==> src/rtl/sync_xfer_arbiter.sv <==
// Round-robin arbiter sharing one 4-phase req/ack CDC channel; xfer_req rises the cycle after req is sampled.
// Requesters hold req until their done pulse; the optional ack timeout is enabled by SYNC_XFER_TIMEOUT_EN.
module sync_xfer_arbiter #(
    parameter int NUM_REQ        = 4,
    parameter int DATA_W         = 8,
    parameter int TIMEOUT_CYCLES = 64
) (
    input  logic                      clk,
    input  logic                      reset,
    input  logic [NUM_REQ-1:0]        req,
    input  logic [NUM_REQ*DATA_W-1:0] req_data,
    output logic [NUM_REQ-1:0]        done,
    output logic                      xfer_req,
    output logic [DATA_W-1:0]         xfer_data,
    input  logic                      xfer_ack_sync,
    output logic                      busy,
    output logic                      xfer_err
);
    localparam int SEL_W = $clog2(NUM_REQ);

    typedef enum logic [1:0] {IDLE, REQ_HI, REQ_LO} state_t;

    if (NUM_REQ < 2 || NUM_REQ > 8 || TIMEOUT_CYCLES < 2) begin : g_bad_param
        $error("sync_xfer_arbiter: NUM_REQ must be 2..8 and TIMEOUT_CYCLES >= 2");
    end

    state_t              state_q, state_d;
    logic [SEL_W-1:0]    sel_q, sel_d;
    logic [SEL_W-1:0]    rr_ptr_q, rr_ptr_d;
    logic                xfer_req_q, xfer_req_d;
    logic [DATA_W-1:0]   xfer_data_q, xfer_data_d;
    logic [NUM_REQ-1:0]  done_q, done_d;
    logic                busy_q, busy_d;
    logic                err_q, err_d;
    logic [SEL_W-1:0]    winner;
    logic                win_found;
    int                  scan_idx;
    logic                timed_out;
    logic                to_flag;

`ifdef SYNC_XFER_TIMEOUT_EN
    localparam int CNT_W = $clog2(TIMEOUT_CYCLES);
    logic [CNT_W-1:0] cnt_q, cnt_d;
    logic             to_q, to_d;

    assign timed_out = !xfer_ack_sync && (cnt_q == CNT_W'(TIMEOUT_CYCLES - 1));
    assign to_flag   = to_q;

    // Counter is held at zero in IDLE, so it starts from zero on every REQ_HI entry.
    always_comb begin
        cnt_d = cnt_q;
        to_d  = to_q;
        if (state_q == IDLE) begin
            cnt_d = '0;
        end else if (state_q == REQ_HI && !xfer_ack_sync && !timed_out) begin
            cnt_d = cnt_q + 1'b1;
        end
        if (state_q == REQ_HI && timed_out) begin
            to_d = 1'b1;
        end else if (state_q == REQ_LO && !xfer_ack_sync) begin
            to_d = 1'b0;
        end
    end
`else
    assign timed_out = 1'b0;
    assign to_flag   = 1'b0;
`endif

    // Circular scan starting at rr_ptr; first set request wins.
    always_comb begin
        winner    = '0;
        win_found = 1'b0;
        scan_idx  = 0;
        for (int k = 0; k < NUM_REQ; k++) begin
            scan_idx = int'(rr_ptr_q) + k;
            if (scan_idx >= NUM_REQ) begin
                scan_idx = scan_idx - NUM_REQ;
            end
            if (!win_found && req[SEL_W'(scan_idx)]) begin
                win_found = 1'b1;
                winner    = SEL_W'(scan_idx);
            end
        end
    end

    always_comb begin
        state_d     = state_q;
        sel_d       = sel_q;
        rr_ptr_d    = rr_ptr_q;
        xfer_req_d  = xfer_req_q;
        xfer_data_d = xfer_data_q;
        done_d      = '0;
        err_d       = 1'b0;
        case (state_q)
            IDLE: begin
                // The done cycle is skipped so a requester can drop req before it is re-arbitrated.
                if (win_found && (done_q == '0)) begin
                    sel_d       = winner;
                    xfer_data_d = req_data[int'(winner)*DATA_W +: DATA_W];
                    xfer_req_d  = 1'b1;
                    state_d     = REQ_HI;
                end
            end
            REQ_HI: begin
                if (xfer_ack_sync || timed_out) begin
                    xfer_req_d = 1'b0;
                    state_d    = REQ_LO;
                end
            end
            REQ_LO: begin
                if (!xfer_ack_sync) begin
                    done_d[sel_q] = 1'b1;
                    err_d         = to_flag;
                    rr_ptr_d      = (sel_q == SEL_W'(NUM_REQ - 1)) ? '0 : sel_q + 1'b1;
                    state_d       = IDLE;
                end
            end
            default: state_d = IDLE;
        endcase
        busy_d = (state_d != IDLE);
    end

    always_ff @(posedge clk) begin
        if (reset) begin
            state_q     <= IDLE;
            sel_q       <= '0;
            rr_ptr_q    <= '0;
            xfer_req_q  <= 1'b0;
            xfer_data_q <= '0;
            done_q      <= '0;
            busy_q      <= 1'b0;
            err_q       <= 1'b0;
`ifdef SYNC_XFER_TIMEOUT_EN
            cnt_q       <= '0;
            to_q        <= 1'b0;
`endif
        end else begin
            state_q     <= state_d;
            sel_q       <= sel_d;
            rr_ptr_q    <= rr_ptr_d;
            xfer_req_q  <= xfer_req_d;
            xfer_data_q <= xfer_data_d;
            done_q      <= done_d;
            busy_q      <= busy_d;
            err_q       <= err_d;
`ifdef SYNC_XFER_TIMEOUT_EN
            cnt_q       <= cnt_d;
            to_q        <= to_d;
`endif
        end
    end

    assign done      = done_q;
    assign xfer_req  = xfer_req_q;
    assign xfer_data = xfer_data_q;
    assign busy      = busy_q;
    assign xfer_err  = err_q;

endmodule

==> config.mk <==
export PLATFORM = ihp-sg13g2
export DESIGN_NAME = sync_xfer_arbiter
export DESIGN_NICKNAME = d
export VERILOG_FILES = /design/src/rtl/sync_xfer_arbiter.sv
export SDC_FILE = /design/constraint.sdc
export NUM_CORES = 1
export LEC_CHECK = 0
export BUFFER_PORTS_ARGS = -buffer_cell sg13g2_buf_1
export CELL_PAD_IN_SITES_DETAIL_PLACEMENT = 1
export CELL_PAD_IN_SITES_GLOBAL_PLACEMENT = 1
export CORE_AREA = 35 35 120 123
export DETAILED_ROUTE_END_ITERATION = 10
export DIE_AREA = 0 0 155 158
export PLACE_DENSITY = 0.74
export SETUP_SLACK_MARGIN = 0.2
export SLEW_MARGIN = 15
export SYNTH_ARGS = -nofsm -noshare
export SYNTH_HDL_FRONTEND = slang
export SYNTH_SLANG_ARGS = --single-unit
==> constraint.sdc <==
create_clock -name clk -period 1.2 [get_ports clk]
set_input_delay 0.12 -clock clk [delete_from_list [all_inputs] [get_ports clk]]
set_output_delay 0.12 -clock clk [all_outputs]
set_load 0.01 [all_outputs]
# Yosys cells after proc, flatten, opt, wreduce, memory -nomap -nowiden
# Cells that the tools add are included.
# op_classes
addsub,8
n_lt_le_gt_ge,10
eq_ne,5
shift,1
muxes,34
bitwise,2
n_reduce_logical,16
# op_table
op,count
$shiftx 32x6->8,1
$mux 2,12
$lt 2x4->1 const B,4
$mux 1,15
$ge 3x3->1 const B,3
$bmux 1 s2,4
$sub 2x1->2 const B,4
$add 2x2->3 const B,2
$pmux 2 s3,1
$logic_and 1x1->1,5
$eq 2x2->1 const B,2
$logic_not 4->1,1
$ne 2x2->1 const B,2
$reduce_and 2->1,2
$reduce_bool 2->1,2
$add 2x1->3 const B,1
$ge 2x3->1 const B,1
$logic_not 1->1,3
$lt 2x3->1 const B,1
$reduce_and 3->1,1
$reduce_or 3->1,1
$add 2x1->2 const B,1
$demux 1 s2,1
$eq 2x1->1 const B,1
other kinds (4),5
# totals
register_bits,20
inputBits,39
output_inout_bits,15

# Depth between registers and ports, before layout
# Gate-level depths: netlist of the first run.
# depth
depth_word,19
depth_mapped,7
ltp_nobuf,5

# Worst setup path after synthesis of the first run
# Ideal clock, no wire load.
# synth_path
kind,register to register
from,register done_q[2] (netlist: done[2])
to,register xfer_data_q[0] (netlist: xfer_data[0])
setup_time_ps,120
arrival_time_ps,957
required_ps,1080
slack_ps,123
stages_incl_launch_ff,8
path_buffers,2
synth_period_minus_slack_ps,1077
cell_sequence,dfrbpq_1 -> nor4_2 -> nand4_1 -> buf_4 -> or4_1 -> buf_4 -> a21o_1 -> nand3b_1
# synth_between
elab_chain_len,3
# synth_rtl
element,line_no,rtl
from (decl),32,"logic [NUM_REQ-1:0] done_q, done_d;"
from (signal assigned),143,done_q <= done_d;
$logic_not 4->1,97,if (win_found && (done_q == '0)) begin
$logic_and 1x1->1,97,
$reduce_and 2->1 (no line),--,
to (signal assigned),142,xfer_data_q <= xfer_data_d;
to (decl),31,"logic [DATA_W-1:0] xfer_data_q, xfer_data_d;"
# Every way passes these cells.
# A chain may end at the register's enable or synchronous reset.

# Worst setup path in the final report of the first run
# layout_path
from,register rr_ptr_q[1]
to,register sel_q[1]
# layout_between
elab_chain_len,17
word_cells_on_any_way,43
# layout_rtl
element,line_no,rtl
from (decl),29,"logic [SEL_W-1:0] rr_ptr_q, rr_ptr_d;"
from (signal assigned),140,rr_ptr_q <= rr_ptr_d;
"parallel branches: the longest is 17 deep, another holds $add 2x1->3",--,
to (signal assigned),139,sel_q <= sel_d;
to (decl),28,"logic [SEL_W-1:0] sel_q, sel_d;"
# Parallel ways; which one is timed is not known. The select of a mux whose other input is x is not followed.

==> results.tsv, run 1 <==
metric	value	unit
Final Hold Viols	0	
largest stage delay on the critical path	0.22	ns
share of synthesized area occupied by flip-flops and latches	40.6	%
critical-path cell list	nand2_2 -> a221oi_1 -> buf_2 -> buf_1 -> buf_1 -> buf_1 -> buf_1 -> buf_1 -> buf_1 -> or3_1 -> a21oi_2	
WP data arrival	1.28	ns
Hold Path End	xfer_req	
net switching power	0.000333	W
area taken by flip-flops and latches	987	um2
share of the synthesized area in compound gates (AO/OA/AOI/OAI)	21.1	%
global-route wire length before repair	10800	um
setup repair after global routing missed its margin	true	
Clock Root Buffer	buf_4	
x dimension of the die	155	um
Clock Skews	0.00782	ns
depth of the worst register-to-register path	11	
post-route worst setup slack	-0.00472	ns
clock-pin slew of the registers on the worst-case setup and hold paths	0.05	ns
Internal	0.00127	W
origin of the critical flop-to-flop path	rr_ptr_q[1]	
P_leak	217	nW
drt total wl	7400	um
number of max-cap violations	0	
R2R setup slack	-0.005	ns
number of buffers added by the clock tree synthesis step	5	
number of antenna violations at the first check in global routing	0	
top fanout value on the critical path	5	
Worst VDD drop	4.08	mV
total number of clock tree sinks	20	
clock network fraction of total power	21.2	%
dominant delay contributor by cell family on the critical path	buffers and inverters	
Crit path buffers/inverters	7	
number of cell rows	22	
detailed-route DRC error count	0	
worst slew slack as a fraction of its limit	92.4	%
total number of tap cells	0	
pin slew with the least headroom to its limit	0.191	ns
detailed-route wire length per cell	26.7	um
Starting DRT DRC Count	76	
cell repeated most along the worst path	buf_1	
number of buffers on the longest clock path	2	
PwrDens	479	mW/mm2
total standard cell area after synthesis	0.00241	mm2
max-slew violation count	0	
detailed-routing iteration count for the pre-antenna-repair pass	4	
routed via count divided by cell count	5.32	
final-stage net count	315	
Die Ht	158	um
Skew-Pair Late Insertion Delay	0.19	ns
element type at the critical path start	register	
cell with the largest stage delay on the worst path	dfrbpq_2	
post-synthesis area per instance	14.9	um2
leading cell type in the layout, fill and taps excluded	buf_1	
start point of the worst min-delay path	xfer_ack_sync	
proportion of power drawn by flip-flops and latches	61.4	%
Final GP Congestion	0.530	
number of fill cells in the layout	541	
total number of vias	1474	
global-route total usage across every layer	4.01	%
sum of overflow across all layers after global routing	0	
P&R area growth vs syn	39.0	%
number of max-fanout violations in the final report	0	
Non-Filler Cell Area, Final	0.00335	mm2
Required @ worst endpoint	1.28	ns
share of the cycle needed by the critical path after routing	100	%
most used flip-flop cell after synthesis	dfrbpq_1	
top library cells by usage in the layout, fill and taps aside	buf_1 (86), nand3_1 (24), tiehi (20), o21ai_1 (16), dfrbpq_1 (16)	
switching part of the total	20.7	%
placed wire-length estimate	6080	um
full die area	0.0245	mm2
flip-flop and latch count after synthesis	20	
number of placed I/O pins	54	
remaining antenna violation count	0	
final setup fails	1	
share of the synthesized netlist area taken by xor and xnor gates	0.602	%
combinational family with the most area after synthesis	simple AND/OR/NAND/NOR gates	
Clock H-tree levels	2	
failing checks	setup timing	
number of global-route vias before repair	1672	
share of power burned in combinational logic	17.4	%
Critical R2R Capture	sel_q[1]	
post-synth cell types	30	
total core area	0.00707	mm2
instance count after placement with tap cells included	250	
crit path capture type	register	
Initial Util	34.1	%
Post-Syn Instances	162	
port bufs	52	
basic-gate share of the synthesized area counting and, or, nand and nor cells	28.6	%
portion of netlist area occupied by mux cells	0	%
status	finished with violations	
count of non-filler cells in the finished layout	277	
Placement Cell Area	0.00302	mm2
share of final-layout standard cells stronger than drive strength 1	12.6	%
area of combinational cells with multiple inputs	0.00124	mm2
clock tree from TritonCTS	done	
kind of critical path	reg2reg	
Ys Warns	1	
timing-limited maximum frequency	0.830	GHz
crit path time final	1.20	ns
class of the most critical hold timing path	in2reg	
ANT cells	0	
Hold Path Cell Cnt	2	
pin count of the biggest net entering global routing	9	
==> synth_stat cells, drive strengths merged (3+ instances only) <==
master / n / area share, %
nor2: 10 / 3.0
nor2b: 6 / 2.3
a21oi: 11 / 4.4
buf: 13 / 6.5
and2: 3 / 1.1
nand3b: 8 / 4.2
a221oi: 11 / 6.6
dfrbpq: 20 / 41
a21o: 7 / 3.7
o21ai: 16 / 6.0
nand3: 24 / 9.0
nand2: 9 / 2.7
inv: 8 / 1.9
==> area by class of cell <==
| class | instances | area share (%) |
|---|---|---|
| clock buffers | 8 | 2.82 |
| inverters | 8 | 1.35 |
| multi-input cells | 119 | 36.9 |
| flip-flops and latches | 20 | 29.5 |
| tie cells | 21 | 4.55 |
| repair buffers | 101 | 25.0 |
==> cells by family after synthesis <==
family | after synthesis
other | 2
AND/OR/NAND/NOR | 72
flip-flops | 20
XOR/XNOR | 1
buffers and inverters | 21
AO/OA/AOI/OAI | 46
==> how the worst max path moves through the flow <==
| stage | from | end | slack, ns | depth (start not counted) |
|---|---|---|---|---|
| after floorplan | done[0] | xfer_data[0] | 0.15 | 7 |
| after global placement | req[0] | xfer_data[5] | -0.02 | 7 |
| after detailed placement | req[0] | xfer_data[5] | -0.04 | 7 |
| after CTS | rr_ptr_q[1] | xfer_data[2] | 0.06 | 8 |
| after global routing | rr_ptr_q[1] | xfer_data[5] | -0.09 | 7 |
| final | rr_ptr_q[1] | sel_q[1] | -0.005 | 11 |
==> repair_timing <==
action,4_1_cts,5_1_grt
gates resized for setup,8,11
endpoints found under the setup margin,13,15
setup buffers,18,1
pin swaps,19,9
hold buffers,0,0
==> flip-flops by register name (all words and copies together), names as in the netlist <==
register,flops
xfer_req,1
sel_q,2
xfer_data,8
done,4
state_q,2
rr_ptr_q,2
busy,1
==> stage by stage <==
| step | worst slack (ns) | utilization (%) | power, W | TNS, ns | hold slack, ns |
|---|---|---|---|---|---|
| 3_3_place_gp | -0.0209 | 42.8 | 0.00124 | -0.0209 | 0.292 |
| 5_1_grt | -0.0864 | 47.4 | 0.00168 | -0.367 | 0.110 |
| 4_1_cts | 0.0582 | 46.4 | 0.00161 | 0 | 0.109 |
| 3_5_place_dp | -0.0364 | 42.8 | 0.00124 | -0.0807 | 0.309 |
| 6_report | -0.00472 | 47.4 | 0.00161 | -0.00472 | 0.112 |
| 2_1_floorplan | 0.152 | - | 0.00114 | 0 | 0.207 |
==> per-layer routing <==
| layer | vias up | GRT usage, % | routed length, um |
|---|---|---|---|
| Metal2 | 646 | 9.46 | 3980 |
| Metal4 | 0 | 0 | 72 |
| Metal5 | - | 0 | 0 |
| Metal1 | 811 | - | - |
| Metal3 | 17 | 6.85 | 3350 |
==> power by group through the flow <==
stage	clock network, W	logic (W)	registers, W
2_1_floorplan	0	0.000137	0.00100
3_3_place_gp	0	0.000242	0.000996
3_5_place_dp	0	0.000244	0.000998
4_1_cts	0.000356	0.000263	0.000987
5_1_grt	0.000385	0.000309	0.000991
6_report	0.000341	0.000279	0.000986
(Power assumes the default switching activity.)
==> run 2, diff against run 1 <==
- CTS_BUF_LIST: unset -> sg13g2_buf_4 sg13g2_buf_8
==> run 2 against run 1 <==
Against the previous run: the run still ends with setup timing unresolved; count of clock-buffer cells in the layout is 3 lower; largest cell class unchanged; clock power is 5% lower; largest power group unchanged; first-iteration DRC count is 1.3% higher; critical endpoint unchanged; critical path type unchanged; cell count stayed put.
==> results.tsv, run 2 (synthesis gave the netlist of run 1 again) <==
metric	value	unit	change
status	finished with violations		
failing checks	setup timing		
number of global-route vias before repair	1672		unchanged
detailed-routing iteration count for the pre-antenna-repair pass	4		unchanged
P_leak	216	nW	about the same
max-slew violation count	0		unchanged
number of max-cap violations	0		unchanged
final-stage net count	315		unchanged
drt total wl	7400	um	about the same
clock-pin slew of the registers on the worst-case setup and hold paths	0.05	ns	about the same
Worst VDD drop	4.08	mV	-0.14%
full die area	0.0245	mm2	unchanged
Final GP Congestion	0.530		unchanged
number of buffers on the longest clock path	2		unchanged
kind of critical path	reg2reg		
Largest register FFs	8		unchanged
share of the cycle needed by the critical path after routing	100	%	about the same
Clock Root Buffer	buf_4		
Critical R2R Capture	sel_q[1]		
number of placed I/O pins	54		unchanged
number of cell rows	22		unchanged
global-route wire length before repair	10800	um	unchanged
placed wire-length estimate	6080	um	unchanged
post-layout power	0.00159	W	-1.1%
element type at the critical path start	register		
total number of clock tree sinks	20		unchanged
total core area	0.00707	mm2	unchanged
pin slew with the least headroom to its limit	0.191	ns	-0.000474 ns
detailed-route DRC error count	0		unchanged
Clock H-tree levels	2		unchanged
top library cells by usage in the layout, fill and taps aside	buf_1 (83), nand3_1 (24), tiehi (20), o21ai_1 (16), dfrbpq_1 (16)		
P&R area growth vs syn	38.8	%	
clock tree from TritonCTS	done		
WP data arrival	1.28	ns	about the same
Initial Util	34.1	%	unchanged
Skew-Pair Late Insertion Delay	0.19	ns	about the same
first element of the critical path	rr_ptr_q[1]		
Starting DRT DRC Count	77		+1.3%
count of non-filler cells in the finished layout	277		unchanged
Final Hold Viols	0		unchanged
class of the most critical hold timing path	in2reg		
total number of tap cells	0		unchanged
post-route worst setup slack	-0.00479	ns	-0.0000713 ns
detailed-route wire length per cell	26.7	um	about the same
number of max-fanout violations in the final report	0		unchanged
remaining antenna violation count	0		unchanged
worst setup path endpoint	sel_q[1]		
final setup fails	2		+1
total number of vias	1478		+0.27%
port bufs	52		unchanged
global-route total usage across every layer	4.01	%	unchanged
Non-Filler Cell Area, Final	0.00335	mm2	-0.16%
Clock Skews	0.00833	ns	+0.000518 ns
Required @ worst endpoint	1.28	ns	about the same
depth of the worst register-to-register path	11		unchanged
PwrDens	475	mW/mm2	-0.90%
R2R setup slack	-0.005	ns	about the same
Setup Slack @ Placement	-0.0364	ns	unchanged
worst slew slack as a fraction of its limit	92.4	%	about the same
quantity of hold-fixing buffers added after cts	0		unchanged
number of antenna violations at the first check in global routing	0		unchanged
Placement Cell Area	0.00302	mm2	unchanged
number of fill cells in the layout	544		+0.55%
sum of overflow across all layers after global routing	0		unchanged
top fanout value on the critical path	5		unchanged
crit path capture type	register		
Die Ht	158	um	unchanged
routed via count divided by cell count	5.34		+0.27%
pin count of the biggest net entering global routing	9		unchanged
ANT cells	0		unchanged
origin of the critical flop-to-flop path	rr_ptr_q[1]		
crit path time final	1.20	ns	+0.0000713 ns
share of final-layout standard cells stronger than drive strength 1	12.6	%	unchanged
setup repair after global routing missed its margin	true		
x dimension of the die	155	um	unchanged
leading cell type in the layout, fill and taps excluded	buf_1		
number of buffers added by the clock tree synthesis step	5		unchanged
instance count after placement with tap cells included	250		unchanged
timing-limited maximum frequency	0.830	GHz	about the same
[run 2: cell types whose count changed in the layout (fill, tap and decap cells not counted)]
cell / change
inv_1: +3
buf_1: -3
[run 2: layout make-up]
| type | instances | area (um2) | area share (%) |
|---|---|---|---|
| Clock buffer | 5 | 72.6 | 2.17 |
| Clock inverter | 3 | 16.3 | 0.488 |
| Inverter | 8 | 45.4 | 1.36 |
| Multi-Input combinational cell | 119 | 1240 | 36.9 |
| Sequential cell | 20 | 987 | 29.5 |
| Tie cell | 21 | 152 | 4.56 |
| Timing Repair Buffer | 101 | 836 | 25.0 |
[run 2: metrics by stage]
| stage | hold slack, ns | TNS (ns) | utilization [%] |
|---|---|---|---|
| after CTS | 0.108 | 0 | 46.4 |
| final | 0.112 | -0.00479 | 47.4 |
| after floorplan | 0.207 | 0 | - |
| after global routing | 0.109 | -0.369 | 47.4 |
| after detailed placement | 0.309 | -0.0807 | 42.8 |
| after global placement | 0.292 | -0.0209 | 42.8 |
[run 2: worst min-delay path by stage]
stage	from	endpoint	slack, ns	cells after the start
4_1_cts	xfer_ack_sync	xfer_req	0.11	2
3_3_place_gp	xfer_req	xfer_req	0.29	2
6_report	xfer_ack_sync	xfer_req	0.11	2
2_1_floorplan	xfer_ack_sync	xfer_req	0.21	1
5_1_grt	xfer_ack_sync	xfer_req	0.11	2
3_5_place_dp	xfer_req	xfer_req	0.31	2
[run 2: worst max-delay path: stages (launching register included)]
cell      delay (ns)
dfrbpq_2        0.22
nand2_2         0.06
a221oi_1        0.17
buf_2           0.13
buf_1           0.07
buf_1           0.06
buf_1           0.06
buf_1           0.07
buf_1           0.07
buf_1           0.06
or3_1           0.08
a21oi_2         0.05
[run 2: report_power, final]
group          internal [W]  switching (W)  total (W)
sequential         0.000966      0.0000200   0.000986
clock              0.000161       0.000163   0.000324
combinational      0.000125       0.000154   0.000279
total               0.00125       0.000336    0.00159
[run 2: layer usage]
layer | track usage [%] | wire, um | vias up
Metal1 | - | - | 811
Metal2 | 9.46 | 3980 | 650
Metal3 | 6.85 | 3350 | 17
Metal4 | 0 | 72 | 0
Metal5 | 0 | 0 | -
[run 2: repair_timing]
action                                  in CTS  in global routing
endpoints found under the setup margin      13                 15
setup buffers                               18                  1
resized for setup                            8                 11
pin swaps                                   19                  9
==> run 3, diff against run 2 <==
- CORE_AREA: 35 35 120 123 -> 35 35 115 118
- DIE_AREA: 0 0 155 158 -> 0 0 150 153
- PLACE_DENSITY: 0.74 -> 0.83
- TNS_END_PERCENT: unset -> 100
==> run 3 against run 2 <==
Against the previous run: the flow now finishes without violations; clock power is 2% higher; wire length is 1.9% higher; core utilization is 4.3 points higher; clock skew is 0.0033 ns higher; count of clock-buffer cells in the layout stayed put; cell area is 2.3% lower; combinational power hardly changed; register-to-register slack hardly changed; total power is 0.30% higher; first-iteration DRC count is 7.8% higher; non-clock buffer count is 11 lower; die area is 6.3% lower; critical path type unchanged; highest routed layer unchanged.
==> results.tsv, run 3 (synthesis gave the netlist of run 1 again) <==
metric	value	unit	change
share of final-layout standard cells stronger than drive strength 1	13.5	%	+0.90 points
Largest register FFs	8		unchanged
routed length on Metal3	3130	um	-6.5%
status	completed		
clock network fraction of total power	20.8	%	+0.4 points
detailed-route wire length per cell	28.3	um	+6.1%
switching part of the total	21.7	%	+0.52 points
Initial Util	38.1	%	+4.0 points
cell repeated most along the worst path	a221oi_1		
clock-pin slew of the registers on the worst-case setup and hold paths	0.05	ns	about the same
number of antenna violations at the first check in global routing	0		unchanged
global-route total usage across every layer	4.30	%	+0.29 points
share of the cycle needed by the critical path after routing	99.2	%	-1.2 points
crit path capture type	register		
timing-limited maximum frequency	0.840	GHz	+1.2%
full die area	0.0230	mm2	-6.3%
kind of critical path	reg2reg		
pin slew with the least headroom to its limit	0.201	ns	+0.0106 ns
Setup TNS Final	0	ns	+0.00479 ns
global-route wire length before repair	10600	um	-1.8%
start point of the worst min-delay path	reset		
final-stage net count	304		-3.5%
number of max-cap violations	0		unchanged
Clock H-tree levels	2		unchanged
final core occ	51.7	%	+4.3 points
number of buffers on the longest clock path	2		unchanged
routed via count divided by cell count	5.67		+6.2%
dominant delay contributor by cell family on the critical path	compound AO/OA/AOI/OAI gates		
setup repair after global routing missed its margin	true		
number of max-fanout violations in the final report	0		unchanged
critical-path cell list	buf_8 -> nor2b_2 -> a221oi_1 -> buf_2 -> nand3_1 -> a221oi_1 -> nand3b_1		
Clock Skews	0.0117	ns	+0.00332 ns
port bufs	52		unchanged
Die Ht	153	um	-3.2%
ANT cells	0		unchanged
wire length on Metal4	108	um	+50%
Metal2 Routed Length	4300	um	+8.2%
Worst Hold Margin	0.124	ns	+0.0121 ns
origin of the critical flop-to-flop path	rr_ptr_q[1]		
remaining antenna violation count	0		unchanged
final setup fails	0		-2
drt total wl	7540	um	+1.9%
number of buffers added by the clock tree synthesis step	5		unchanged
sum of overflow across all layers after global routing	0		unchanged
Required @ worst endpoint	1.28	ns	about the same
post-route worst setup slack	0.0101	ns	+0.0148 ns
proportion of power drawn by flip-flops and latches	61.8	%	-0.3 points
leading cell type in the layout, fill and taps excluded	buf_1		
clock tree from TritonCTS	done		
P_leak	175	nW	-19%
total number of tap cells	0		unchanged
PwrDens	488	mW/mm2	+2.7%
class of the most critical hold timing path	in2reg		
P&R area growth vs syn	35.5	%	
Crit path buffers/inverters	2		-5
largest stage delay on the critical path	0.23	ns	about the same
net switching power	0.000346	W	+2.8%
number of cell rows	21		-4.5%
worst setup path endpoint	xfer_data[0]		
share of power burned in combinational logic	17.3	%	-0.2 points
detailed-route DRC error count	0		unchanged
Final Hold Viols	0		unchanged
element type at the critical path start	register		
detailed-routing iteration count for the pre-antenna-repair pass	4		unchanged
Critical R2R Capture	xfer_data[0]		
Top Metal Used	Metal4		
max-slew violation count	0		unchanged
crit path time final	1.19	ns	-0.0148 ns
Skew-Pair Late Insertion Delay	0.20	ns	about the same
Starting DRT DRC Count	83		+7.8%
top fanout value on the critical path	8		+3
total number of clock tree sinks	20		unchanged
Worst VDD drop	2.50	mV	-39%
depth of the worst register-to-register path	7		-4
top library cells by usage in the layout, fill and taps aside	buf_1 (75), nand3_1 (24), tiehi (20), o21ai_1 (16), dfrbpq_1 (16)		
total number of vias	1507		+2.0%
x dimension of the die	150	um	-3.2%
Setup Slack @ Placement	-0.0269	ns	+0.00946 ns
Final GP Congestion	0.542		+2.1%
first element of the critical path	rr_ptr_q[1]		
Internal	0.00125	W	-0.36%
total core area	0.00633	mm2	-10%
pin count of the biggest net entering global routing	9		unchanged
number of stages on the worst setup path	7		-4
WP data arrival	1.27	ns	about the same
placed wire-length estimate	6030	um	-0.79%
worst slew slack as a fraction of its limit	92.0	%	-0.42 points
R2R setup slack	0.01	ns	about the same
number of placed I/O pins	54		unchanged
number of global-route vias before repair	1521		-9.0%
Clock Root Buffer	buf_4		
cell with the largest stage delay on the worst path	dfrbpq_2		
==> run 3: stage by stage <==
step | instance area, um2 | power [W] | std cells
global placement | 2930 | 0.00123 | 240
global route | 3270 | 0.00166 | 266
finish | 3270 | 0.00159 | 266
CTS | 3130 | 0.00159 | 257
detailed placement | 2930 | 0.00123 | 240
floorplan | 2550 | 0.00114 | 181
==> run 3: worst min path at each step <==
stage / to / slack, ns / depth (start not counted)
CTS: xfer_req / 0.12 / 2
global route: xfer_req / 0.11 / 2
global placement: xfer_req / 0.30 / 2
floorplan: xfer_req / 0.21 / 1
detailed placement: xfer_req / 0.30 / 2
finish: done[0] / 0.12 / 2
==> run 3: worst reg2reg max path: stages, from the launching register on <==
cell and delay [ns]:
dfrbpq_2 0.23, buf_8 0.09, nor2b_2 0.03, a221oi_1 0.13
buf_2 0.17, nand3_1 0.10, a221oi_1 0.20, nand3b_1 0.12
==> run 3: layout make-up <==
| type | instances | area (um2) |
|---|---|---|
| Fill cell | 490 | 3060 |
| Multi-Input combinational cell | 119 | 1250 |
| Sequential cell | 20 | 987 |
| Timing Repair Buffer | 90 | 744 |
| Tie cell | 21 | 152 |
| Clock buffer | 5 | 72.6 |
| Inverter | 8 | 47.2 |
| Clock inverter | 3 | 16.3 |
==> run 3: timing repair <==
action / CTS / global route
setup buffers: 9 / 9
pin swaps: 7 / 14
endpoints found under the hold margin: 0 / 0
hold buffers: 0 / 0
resized for setup: 5 / 14
endpoints found under the setup margin: 12 / 14
==> run 3: layer usage <==
layer   global-route usage (%)  vias up
Metal4                       0        0
Metal3                    6.59       27
Metal5                       0        -
Metal1                       -      786
Metal2                    11.0      694
==> run 3: power by group through the flow <==
stage / Clock (W) / Sequential, W / Combinational (W)
after floorplan: 0 / 0.00100 / 0.000137
after global placement: 0 / 0.000995 / 0.000233
after detailed placement: 0 / 0.000997 / 0.000237
after CTS: 0.000347 / 0.000985 / 0.000253
after global routing: 0.000370 / 0.000989 / 0.000304
final: 0.000332 / 0.000986 / 0.000276
